### config.mk
export PLATFORM = ihp-sg13g2
export DESIGN_NAME = mac_ctrl_flat
export DESIGN_NICKNAME = d
export VERILOG_FILES = /design/src/rtl/mac_ctrl_if.sv /design/src/rtl/mac_ctrl.sv /design/src/flat_wrapper.sv
export SDC_FILE = /design/constraint.sdc
export NUM_CORES = 1
export LEC_CHECK = 0
export ABC_AREA = 1
export BUFFER_PORTS_ARGS = -buffer_cell sg13g2_buf_2
export CAP_MARGIN = 40
export CORE_MARGIN = 24
export CORE_UTILIZATION = 42
export CTS_CLUSTER_DIAMETER = 120
export DETAILED_ROUTE_END_ITERATION = 7
export GPL_TIMING_DRIVEN = 0
export PLACE_DENSITY_LB_ADDON = 0.08
export SYNTH_ARGS = -nofsm -noshare
export SYNTH_HDL_FRONTEND = slang
export SYNTH_SLANG_ARGS = --single-unit
### constraint.sdc
create_clock -name Clk_CI -period 0.9 [get_ports Clk_CI]
set_input_delay 0.225 -clock Clk_CI [delete_from_list [all_inputs] [get_ports Clk_CI]]
set_output_delay 0.225 -clock Clk_CI [all_outputs]
set_load 0.02 [all_outputs]
### src/rtl/mac_ctrl_if.sv
// mac_ctrl_if: bundles the job, operand-stream, result-stream and MAC-drive signals of
// mac_ctrl into one interface.
//   slave  : the controller side (mac_ctrl itself)
//   master : the environment side (job source, operand source, result sink, MAC)
// Signals:
//   Start_SI/Len_DI           job start pulse and pair count
//   Busy_SO                   controller not idle
//   In0_DI/In1_DI             operand pair, InValid_SI/InReady_SO handshake
//   Out_DO                    job result, OutValid_SO/OutReady_SI handshake
//   MacClr_SO/MacWrEn_SO      MAC clear / write enable
//   MacIn0_DO/MacIn1_DO       MAC operands
//   MacOut_DI                 MAC registered accumulator
interface mac_ctrl_if #(
    parameter int unsigned WIDTH     = 24,
    parameter int unsigned IN_WIDTH  = 12,
    parameter int unsigned LEN_WIDTH = 8
);
    logic                 Start_SI;
    logic [LEN_WIDTH-1:0] Len_DI;
    logic                 Busy_SO;
    logic [IN_WIDTH-1:0]  In0_DI;
    logic [IN_WIDTH-1:0]  In1_DI;
    logic                 InValid_SI;
    logic                 InReady_SO;
    logic [WIDTH-1:0]     Out_DO;
    logic                 OutValid_SO;
    logic                 OutReady_SI;
    logic                 MacClr_SO;
    logic                 MacWrEn_SO;
    logic [IN_WIDTH-1:0]  MacIn0_DO;
    logic [IN_WIDTH-1:0]  MacIn1_DO;
    logic [WIDTH-1:0]     MacOut_DI;

    modport slave (
        input  Start_SI, Len_DI, In0_DI, In1_DI, InValid_SI, OutReady_SI, MacOut_DI,
        output Busy_SO, InReady_SO, Out_DO, OutValid_SO, MacClr_SO, MacWrEn_SO,
               MacIn0_DO, MacIn1_DO
    );

    modport master (
        output Start_SI, Len_DI, In0_DI, In1_DI, InValid_SI, OutReady_SI, MacOut_DI,
        input  Busy_SO, InReady_SO, Out_DO, OutValid_SO, MacClr_SO, MacWrEn_SO,
               MacIn0_DO, MacIn1_DO
    );
endinterface

### src/rtl/mac_ctrl.sv
// mac_ctrl: sequences one multiply-accumulate job on an external MAC. A job clears the MAC,
// streams Len operand pairs into it, captures the MAC output and offers it downstream.
// Ports:
//   Clk_CI  clock, rising edge
//   Rst_RI  synchronous active-high reset
//   bus     mac_ctrl_if.slave (job, operand stream, result stream, MAC drive)
module mac_ctrl #(
    parameter int unsigned WIDTH     = 24,
    parameter int unsigned IN_WIDTH  = 12,
    parameter int unsigned LEN_WIDTH = 8
) (
    input  logic        Clk_CI,
    input  logic        Rst_RI,
    mac_ctrl_if.slave   bus
);

    typedef enum logic [2:0] {StIdle, StClear, StAcc, StDrain, StDone} state_e;

    state_e               state_q, state_d;
    logic [LEN_WIDTH-1:0] remaining_q, remaining_d;
    logic [WIDTH-1:0]     out_q, out_d;

    logic                busy;
    logic                in_ready;
    logic                out_valid;
    logic                mac_clr;
    logic                mac_wr_en;
    logic [IN_WIDTH-1:0] mac_in0;
    logic [IN_WIDTH-1:0] mac_in1;

    always_ff @(posedge Clk_CI) begin
        if (Rst_RI) begin
            state_q     <= StIdle;
            remaining_q <= '0;
            out_q       <= '0;
        end else begin
            state_q     <= state_d;
            remaining_q <= remaining_d;
            out_q       <= out_d;
        end
    end

    always_comb begin
        state_d     = state_q;
        remaining_d = remaining_q;
        out_d       = out_q;
        busy        = (state_q != StIdle);
        in_ready    = 1'b0;
        out_valid   = 1'b0;
        mac_clr     = 1'b0;
        mac_wr_en   = 1'b0;
        mac_in0     = '0;
        mac_in1     = '0;

        unique case (state_q)
            StIdle: begin
                if (bus.Start_SI) begin
                    remaining_d = bus.Len_DI;
                    state_d     = StClear;
                end
            end
            StClear: begin
                // Clear rides on a write strobe; operands stay zero.
                mac_clr   = 1'b1;
                mac_wr_en = 1'b1;
                state_d   = (remaining_q != '0) ? StAcc : StDrain;
            end
            StAcc: begin
                in_ready = 1'b1;
                if (bus.InValid_SI) begin
                    mac_wr_en   = 1'b1;
                    mac_in0     = bus.In0_DI;
                    mac_in1     = bus.In1_DI;
                    remaining_d = remaining_q - LEN_WIDTH'(1);
                    if (remaining_q == LEN_WIDTH'(1)) begin
                        state_d = StDrain;
                    end
                end
            end
            StDrain: begin
                // MAC output now reflects the last write; capture it.
                out_d   = bus.MacOut_DI;
                state_d = StDone;
            end
            StDone: begin
                out_valid = 1'b1;
                if (bus.OutReady_SI) begin
                    state_d = StIdle;
                end
            end
            default: begin
                state_d = StIdle;
            end
        endcase
    end

    assign bus.Busy_SO     = busy;
    assign bus.InReady_SO  = in_ready;
    assign bus.OutValid_SO = out_valid;
    assign bus.Out_DO      = out_q;
    assign bus.MacClr_SO   = mac_clr;
    assign bus.MacWrEn_SO  = mac_wr_en;
    assign bus.MacIn0_DO   = mac_in0;
    assign bus.MacIn1_DO   = mac_in1;

endmodule

### src/flat_wrapper.sv
// flat-port wrapper written by rule: the top's interface ports become plain ports
module mac_ctrl_flat 
#(
    parameter int unsigned WIDTH     = 24,
    parameter int unsigned IN_WIDTH  = 12,
    parameter int unsigned LEN_WIDTH = 8
)
  (Clk_CI, Rst_RI, bus_Start_SI, bus_Len_DI, bus_In0_DI, bus_In1_DI, bus_InValid_SI, bus_OutReady_SI, bus_MacOut_DI, bus_Busy_SO, bus_InReady_SO, bus_Out_DO, bus_OutValid_SO, bus_MacClr_SO, bus_MacWrEn_SO, bus_MacIn0_DO, bus_MacIn1_DO);
  mac_ctrl_if #(.WIDTH(WIDTH), .IN_WIDTH(IN_WIDTH), .LEN_WIDTH(LEN_WIDTH)) bus_i ();
  input  logic Clk_CI;
  input  logic Rst_RI;
  input wire logic [$bits(bus_i.Start_SI)-1:0] bus_Start_SI;
  input wire logic [$bits(bus_i.Len_DI)-1:0] bus_Len_DI;
  input wire logic [$bits(bus_i.In0_DI)-1:0] bus_In0_DI;
  input wire logic [$bits(bus_i.In1_DI)-1:0] bus_In1_DI;
  input wire logic [$bits(bus_i.InValid_SI)-1:0] bus_InValid_SI;
  input wire logic [$bits(bus_i.OutReady_SI)-1:0] bus_OutReady_SI;
  input wire logic [$bits(bus_i.MacOut_DI)-1:0] bus_MacOut_DI;
  output wire logic [$bits(bus_i.Busy_SO)-1:0] bus_Busy_SO;
  output wire logic [$bits(bus_i.InReady_SO)-1:0] bus_InReady_SO;
  output wire logic [$bits(bus_i.Out_DO)-1:0] bus_Out_DO;
  output wire logic [$bits(bus_i.OutValid_SO)-1:0] bus_OutValid_SO;
  output wire logic [$bits(bus_i.MacClr_SO)-1:0] bus_MacClr_SO;
  output wire logic [$bits(bus_i.MacWrEn_SO)-1:0] bus_MacWrEn_SO;
  output wire logic [$bits(bus_i.MacIn0_DO)-1:0] bus_MacIn0_DO;
  output wire logic [$bits(bus_i.MacIn1_DO)-1:0] bus_MacIn1_DO;
  assign bus_i.Start_SI = bus_Start_SI;
  assign bus_i.Len_DI = bus_Len_DI;
  assign bus_i.In0_DI = bus_In0_DI;
  assign bus_i.In1_DI = bus_In1_DI;
  assign bus_i.InValid_SI = bus_InValid_SI;
  assign bus_i.OutReady_SI = bus_OutReady_SI;
  assign bus_i.MacOut_DI = bus_MacOut_DI;
  assign bus_Busy_SO = bus_i.Busy_SO;
  assign bus_InReady_SO = bus_i.InReady_SO;
  assign bus_Out_DO = bus_i.Out_DO;
  assign bus_OutValid_SO = bus_i.OutValid_SO;
  assign bus_MacClr_SO = bus_i.MacClr_SO;
  assign bus_MacWrEn_SO = bus_i.MacWrEn_SO;
  assign bus_MacIn0_DO = bus_i.MacIn0_DO;
  assign bus_MacIn1_DO = bus_i.MacIn1_DO;
  mac_ctrl #(.WIDTH(WIDTH), .IN_WIDTH(IN_WIDTH), .LEN_WIDTH(LEN_WIDTH)) u_core (.Clk_CI(Clk_CI), .Rst_RI(Rst_RI), .bus(bus_i));
endmodule
==> results by stage, run 1 <==
Layout:
- The number of diodes added for antenna fixing is 0.
- From synthesis to final layout, the design area changed by 76.64%.
- Cells with a size suffix above 1 make up between 40% and 50% of the layout.
- At the end of the flow, the number of nets in the layout was between 400 and 500.

Logic synthesis:
- The dominant cell type by area after synthesis is dfrbpq_1.
- The number of warnings reported in the yosys synthesis log is 1.
- The instance count of the mapped netlist is approximately 240.
- After synthesis the cells add up to around 3400 um^2.
- The netlist uses 23 different library cells.
- After synthesis, the cell types taking the most area are dfrbpq_1 50%, a21oi_1 10%, o21ai_1 8.2%.
- The fraction of the yosys area taken by sequential cells is approximately half.
- Counting flops and latches in the post-synthesis netlist gives 35.
- A synthesized cell averages 14.45 um^2.
- The area share of the largest cell type after synthesis is roughly 50%.

Clocking:
- TritonCTS built the clock tree.
- At the later pin of the worst-skew pair, clock insertion delay measures approximately 0.22 ns.
- In this run, CTS created clock tree buffers numbering 9.
- The depth of the CTS H-tree is 3.
- CTS placed an instance of buf_4 at the clock tree root.
- The number of buffers added to fix hold violations after cts is 0.
- The post-CTS clock slew at the launch and capture registers of the worst setup and hold paths is 0.04 ns.
- CTS saw 35 sinks.
- In this run the deepest clock path goes through 2 buffers.

Power and ir drop:
- The leakage component of the power is 172.9 nW.
- The worst-case IR drop observed on VDD is roughly 6.6 mV.
- The power density normalized to cell area is about 1000 nW/um^2.
- The total power is 6.029 mW.

Setup path:
- The slowest stage of the critical path belongs to the cell dfrbpq_2.
- The critical path launch point type is a register.
- The family with the most delay on the worst path is buffers and inverters.
- For the worst setup path, the data arrival time is 1.05 ns.
- The delay of the slowest cell on the worst path is about 0.19 ns.
- Counting cells, the worst reg-to-reg path comes to 11.
- The type of element capturing the critical path is an output port.
- For the worst setup path, the data required time is between 0.6 and 0.7 ns.
- The reg-to-reg critical path endpoint is u_core.remaining_q[6].
- The startpoint of the worst register-to-register path is u_core.state_q[0].
- The total stage count of the critical path is 8.
- The worst setup slack for register-to-register paths is -0.26 ns.
- The buffers plus inverters on the worst setup path is 4.
- The worst setup path startpoint is u_core.state_q[0].
- The capture point of the worst path is bus_MacIn0_DO[5].
- In this design, the critical path's most frequently occurring cell is nand2_2.
- Traced cell by cell, the critical path runs through nor2_2, nand2_2, inv_4, nand2_2, buf_8, buf_16, nor2b_2, buf_2.
- Of all nets on the critical path, the largest fanout is 8.
- The start-to-end type of the worst setup path is register to output port.

Floorplan:
- The width of the die is roughly 140 um.
- The core region is approximately 7800 um^2.
- For this design the top-level I/O count stands at ~110.
- The floorplan die height is 138.1 um.
- The full die area is around 19,000 um^2.
- The initial standard-cell utilization of the core is between 40% and 50%.
- During tapcell insertion the tool placed 0 well taps.
- The initialized floorplan defines 23 standard-cell rows.

Placed design:
- Routability-driven placement finished with a final weighted congestion of between 0.5 and 0.6.
- Input and output buffers added on the ports amount to 113.
- The sum of net half-perimeters after detailed placement is around 8000 um.

Route:
- Using the TritonRoute via totals, the vias-per-cell ratio works out to roughly 5.0.
- The detailed-router iteration count before antenna repair is 4.
- Once detail routing completed, the nets flagged for antenna violations numbered 0.
- The routed design has between 10,000 and 15,000 um of wire.
- After detailed routing, the average wire length per cell comes to roughly 25 um.
- After detailed routing, the number of remaining DRC violations is 0.
- For this block, the initial DRC count from the detailed router was between 150 and 200.
- The detailed-route via count is 2,184.

STA:
- The time the worst path needs with I/O delays and setup is 1.270 ns.
- The largest clock skew in the final design is between 0.005 and 0.006 ns.
- The final setup violation count is between 60 and 70.
- The sum of negative setup slack is -15.96 ns.
- At the pin with the least slew margin, the transition time is between 0.15 and 0.2 ns.
- Timing would allow up to a little under 0.8 GHz.
- The number of max-fanout violations in the final report is 0.
- Setup repair after global routing could not meet its margin everywhere.
- Once routing completed, OpenROAD measured the worst setup slack at -0.3704 ns.
- The total count of hold-check failures in the final report is 0.
- Final hold analysis gives a worst-case slack of 0.1641 ns.
- Measured against its own limit, the worst slew margin works out to around 93%.
- The number of max-slew violations in the final report came to 0.
- After layout, the worst path uses 141.2% of the clock period.

Global routing:
- The total track usage is roughly 7.4%.
- Entering global routing, the biggest net connects 9 pins.
- The number of antenna violations at the first check in global routing is 0.
- The via count of the first global-routing pass came to roughly 2,200.
- For this run the aggregate overflow at the end of global routing stands at 0.
- The first global-routing pass estimated ~15,000 um of wire.

Worst hold path:
- The classification of the worst-slack hold path is primary input to register.

Run status:
- The flow ran to the end, but the final reports show violations.
- The final reports fail on negative setup slack.

Flow run:
- The max-capacitance violation count is 0.
-- stage by stage --
stage / cells / area [um^2] / util, % / setup slack, ns
6_report: 440 / 6022 / 77.17 / -0.3704
5_1_grt: 440 / 6022 / 77.17 / -0.4365
4_1_cts: 433 / 5614 / 71.94 / -0.3444
3_5_place_dp: 396 / 4848 / 62.13 / -0.4508
3_3_place_gp: 383 / 4754 / 60.92 / -0.2382
2_1_floorplan: 270 / 3729 / - / -0.1079
-- worst register-to-register path, delay by kind of cell (launching register included) --
| kind | cells | stage delay (ns) |
|---|---|---|
| AND/OR/NAND/NOR | 4 | 0.32 |
| buffers and inverters | 5 | 0.39 |
| AO/OA/AOI/OAI | 2 | 0.14 |
| flip-flops | 1 | 0.19 |
-- power by group --
group          switching, mW  internal [mW]
combinational           1.22           1.34
clock                  0.384          0.383
sequential             0.162           2.53
total                   1.77           4.26
-- how the worst min path moves through the flow --
stage | start | end | slack [ns] | cells after the start
after global routing | bus_MacOut_DI[11] | u_core.bus.Out_DO[11] | 0.15 | 3
after floorplan | u_core.remaining_q[3] | u_core.remaining_q[3] | 0.28 | 2
after CTS | bus_MacOut_DI[1] | u_core.bus.Out_DO[1] | 0.15 | 3
after detailed placement | u_core.remaining_q[6] | u_core.remaining_q[6] | 0.30 | 2
after global placement | u_core.remaining_q[3] | u_core.remaining_q[3] | 0.30 | 2
final | bus_MacOut_DI[17] | u_core.bus.Out_DO[17] | 0.16 | 3
-- sequential cells by signal (all words and copies together) (netlist names) --
register,cells
u_core.bus.Out_DO,24
u_core.remaining_q,8
u_core.state_q,3
-- cell families after synthesis --
logic type | Yosys count | share of synthesized area, %
buffers and inverters | 48 | 9.686
XOR/XNOR | 1 | 0.4258
flip-flops | 35 | 50.29
other | 1 | 0.2129
AND/OR/NAND/NOR | 81 | 20.76
AO/OA/AOI/OAI | 70 | 18.63
-- cell type report --
| cell class | count | area (um^2) |
|---|---|---|
| plain buffers | 9 | 165.1 |
| clock buffers | 9 | 130.6 |
| clock inverters | 5 | 27.22 |
| fillers | 335 | 1782 |
| inverters | 36 | 210.5 |
| multi-input cells | 152 | 1528 |
| flip-flops and latches | 35 | 1724 |
| tie cells | 35 | 254.0 |
| repair buffers | 159 | 1983 |
-- timing repair --
| action | 4_1_cts | 5_1_grt |
|---|---|---|
| resized for setup | 65 | 48 |
| pin swaps | 8 | 12 |
| endpoints found under the setup margin | 61 | 63 |
| setup buffers | 25 | 11 |
-- cells in the final DEF, fill, tap and decap left out, types with 5 or more instances in the layout --
cell / instances
nor2_2: 5
dfrbpq_2: 5
inv_1: 37
tiehi: 35
nand2_1: 9
buf_16: 6
a21oi_2: 6
nor2b_2: 20
dfrbpq_1: 30
nor2_1: 9
buf_8: 30
buf_1: 22
buf_2: 108
a21oi_1: 33
nand2_2: 13
nor2b_1: 9
buf_4: 11
o21ai_1: 31
-- routing by layer --
layer	GRT usage, %	wire [um]	vias to the layer above
Metal1	-	-	1155
Metal3	10.15	3985	58
Metal2	20.64	6747	971
Metal4	0	327	0
Metal5	0	0	-
-- synth_stat cells, drive strengths merged --
| cell type | number |
|---|---|
| nand2b | 4 |
| nor3 | 6 |
| inv | 36 |
| nor2 | 14 |
| and3 | 1 |
| nor2b | 29 |
| buf | 12 |
| tiehi | 1 |
| nand2 | 22 |
| dfrbpq | 35 |
| o21ai | 31 |
| a21oi | 39 |
| nand3 | 4 |
| nor4 | 1 |
| xor2 | 1 |
(Power assumes the default switching activity.)
==> run 2: changes to the inputs <==
--- a/config.mk
+++ b/config.mk
@@ -14,6 +14,7 @@
 export DETAILED_ROUTE_END_ITERATION = 7
 export GPL_TIMING_DRIVEN = 0
 export PLACE_DENSITY_LB_ADDON = 0.08
+export SKIP_CTS_REPAIR_TIMING = 1
 export SYNTH_ARGS = -nofsm -noshare
 export SYNTH_HDL_FRONTEND = slang
 export SYNTH_SLANG_ARGS = --single-unit
==> run 2 against run 1 <==
The run still ends with negative setup slack unresolved. Sequential share of layout area is 2.5 points higher. Via count down 4.6%. Design area down 8.3%. Combinational power down 16%. Critical path type unchanged.
==> results by stage, run 2 (synthesized netlist as in run 1, its figures left out) <==
Global routing:
- The final global-route overflow total is 0.
- The total track usage is approximately 6.9%.
- In the global route stage, Metal2 resource usage came out at between 10% and 20%.
- The largest net degree at the start of global routing is 9.
- The via count of the first global-routing pass was 2,071.
- The global routing Metal4 resource utilization is 0%.
- The most used routing layer in global routing is Metal2.
- The first global-routing pass estimated approximately 14,000 um of wire.
- In the global route stage, Metal3 resource usage came out at around 10%.
- The number of antenna violations at the first check in global routing came to 0.

Worst hold path:
- The startpoint of the lowest-slack hold path is bus_MacOut_DI[17].
- Counting instances, the worst hold path has a depth of 3.
- The classification of the worst-slack hold path is primary input to register.
- The hold-critical path endpoint is u_core.bus.Out_DO[17].

STA:
- In the post-route analysis, the smallest setup slack over all paths is -0.4036 ns.
- Derived from the worst setup path, the maximum achievable clock frequency is about 0.77 GHz.
- For the pin with the worst max-slew slack, the measured transition is between 0.2 and 0.25 ns.
- The number of max-fanout violations in the final report came to 0.
- The number of max-slew violations in the final report is 0.
- The final cycle utilization of the critical path is 144.8%.
- The tightest hold margin is about 0.17 ns.
- Setup repair after global routing could not meet its margin everywhere.
- The total count of hold-check failures in the final report came to 0.
- The largest clock skew in the final design is approximately 0.0036 ns.
- The final setup violation count is 61.
- The sum of negative setup slack is -16.24 ns.
- The smallest clock period supported by the final layout is computed as about 1.3 ns.
- The worst pin sits at a relative slew slack of between 90% and 100%.

Clocking:
- The clock tree from TritonCTS is built.
- The clock tree root buffer cell is buf_4.
- Counting every sink on the clock net gives 35.
- The number of buffers on the longest clock path is 2.
- After clock tree synthesis, the clock-pin slew on the worst setup and hold paths is 0.04 ns.
- The number of buffers inserted during clock tree synthesis is 9.
- The H-tree generated during clock tree synthesis spans 3 levels.
- The clock reaches the later pin of the worst-skew pair after 0.22 ns.

Placed design:
- At the end of routability-driven placement, the weighted congestion stood at approximately 0.55.
- The sum of net half-perimeters after detailed placement is approximately 8200 um.
- In this run the tool buffered the top-level ports with approximately 110 buffer cells.

Power and ir drop:
- The total power is about 5.6 mW.
- The power density normalized to cell area is around 1000 nW/um^2.
- The leakage component of the power is between 150 and 200 nW.
- The worst ir drop on vdd is ~8.0 mV.

Setup path:
- The number of cells traversed by the worst register-to-register path is 7.
- The type of element capturing the critical path is an output port.
- The highest net fanout along the worst path is 8.
- In this run the critical register-to-register path is captured at u_core.bus.Out_DO[18].
- The critical path in this run is classified as register to output port.
- The worst setup slack for register-to-register paths is -0.31 ns.
- The startpoint identified for the worst register-to-register timing path is u_core.state_q[1].
- At the worst endpoint, the required time is ~0.67 ns.
- At the worst endpoint, the arrival time is 1.08 ns.
- The critical path launch point type is a register.

Layout:
- Leaving out fill and tap cells, the most frequent cell in the layout is buf_2.
- The number of antenna diodes in the final layout is 0.
- The flip-flop count of the largest register after layout is 24.
- The share of layout cells above drive strength 1 is between 40 and 50%.
- From synthesis to final layout, the design area changed by 62.05%.
- The number of nets at the end of the flow is 486.
- Leaving out fill and tap cells, the most frequent cells in the layout are 115 x buf_2, 39 x inv_1, 37 x a21oi_1.

Floorplan:
- The full die area is 19,070 um^2.
- The total I/O pin count is between 100 and 150.
- In this run the horizontal extent of the chip is roughly 140 um.
- The total core area is 7804 um^2.
- The initial standard-cell utilization of the core is around 44%.
- The inserted tap cell count is 0.
- The floorplan has 23 rows.
- The floorplan step set the die height to around 140 um.

Route:
- The wire length on Metal2 is about 6100 um.
- The detail route stage leaves a number of antenna-violating nets equal to 0.
- The number of violations reported at the end of detailed-routing iteration 0 is around 130.
- The detailed-router iteration count before antenna repair is 4.
- The per-cell via count in the routed design is 4.869.
- Summing over every cut layer, the via total after detailed routing is 2,084.
- The wire length on Metal4 is around 230 um.
- The routed length per placed instance is ~24 um.
- The total wire length is roughly 10,000 um.
- The wire length on Metal3 is roughly 3800 um.
- The total DRC errors in the routed layout is 0.

Flow run:
- The tool flagged a number of max-cap violations equal to 0.

Run status:
- The run finished, with violations left.
- The checks that failed: negative setup slack.
==> run 2: worst max-delay path by stage <==
stage	cells past startpoint	from	end
final	8	u_core.state_q[2]	bus_MacIn0_DO[5]
after global routing	8	u_core.state_q[2]	bus_MacIn0_DO[5]
after CTS	8	u_core.state_q[2]	bus_MacIn1_DO[4]
after detailed placement	8	Rst_RI	u_core.bus.Out_DO[15]
after global placement	6	Rst_RI	u_core.bus.Out_DO[15]
after floorplan	6	u_core.state_q[2]	bus_MacIn0_DO[10]
==> run 2: worst max-delay path, stage by stage (launching register included) <==
cell and delay, ns:
dfrbpq_2 0.20, nor2_2 0.10, nand2_2 0.09, inv_4 0.04, nand2_2 0.09, buf_8 0.11, buf_16 0.08, nor2b_2 0.05
buf_2 0.10
==> run 2: cell type report <==
type / instances / area, um^2
Buffer: 12 / 147.0
Clock buffer: 9 / 130.6
Clock inverter: 5 / 27.22
Fill cell: 378 / 2279
Inverter: 36 / 203.2
Multi-Input combinational cell: 152 / 1499
Sequential cell: 35 / 1722
Tie cell: 35 / 254.0
Timing Repair Buffer: 144 / 1542
==> run 2: routing by layer <==
metal | vias up | share of wire, %
Metal1 | 1131 | -
Metal2 | 910 | 60
Metal3 | 43 | 38
Metal4 | 0 | 2.2
Metal5 | - | 0
==> run 2: metrics by stage <==
stage / std cells / utilization, % / setup slack, ns / instance area, um^2
2_1_floorplan: 270 / - / -0.1079 / 3729
4_1_cts: 410 / 64.15 / -0.6385 / 5006
5_1_grt: 428 / 70.80 / -0.4756 / 5525
3_3_place_gp: 383 / 60.92 / -0.2382 / 4754
6_report: 428 / 70.80 / -0.4036 / 5525
3_5_place_dp: 396 / 62.13 / -0.4508 / 4848
==> run 2: report_power, final <==
| part | internal, mW | switching, mW | total, mW |
|---|---|---|---|
| Sequential | 2.53 | 0.163 | 2.69 |
| Combinational | 1.06 | 1.10 | 2.16 |
| Clock | 0.383 | 0.379 | 0.762 |
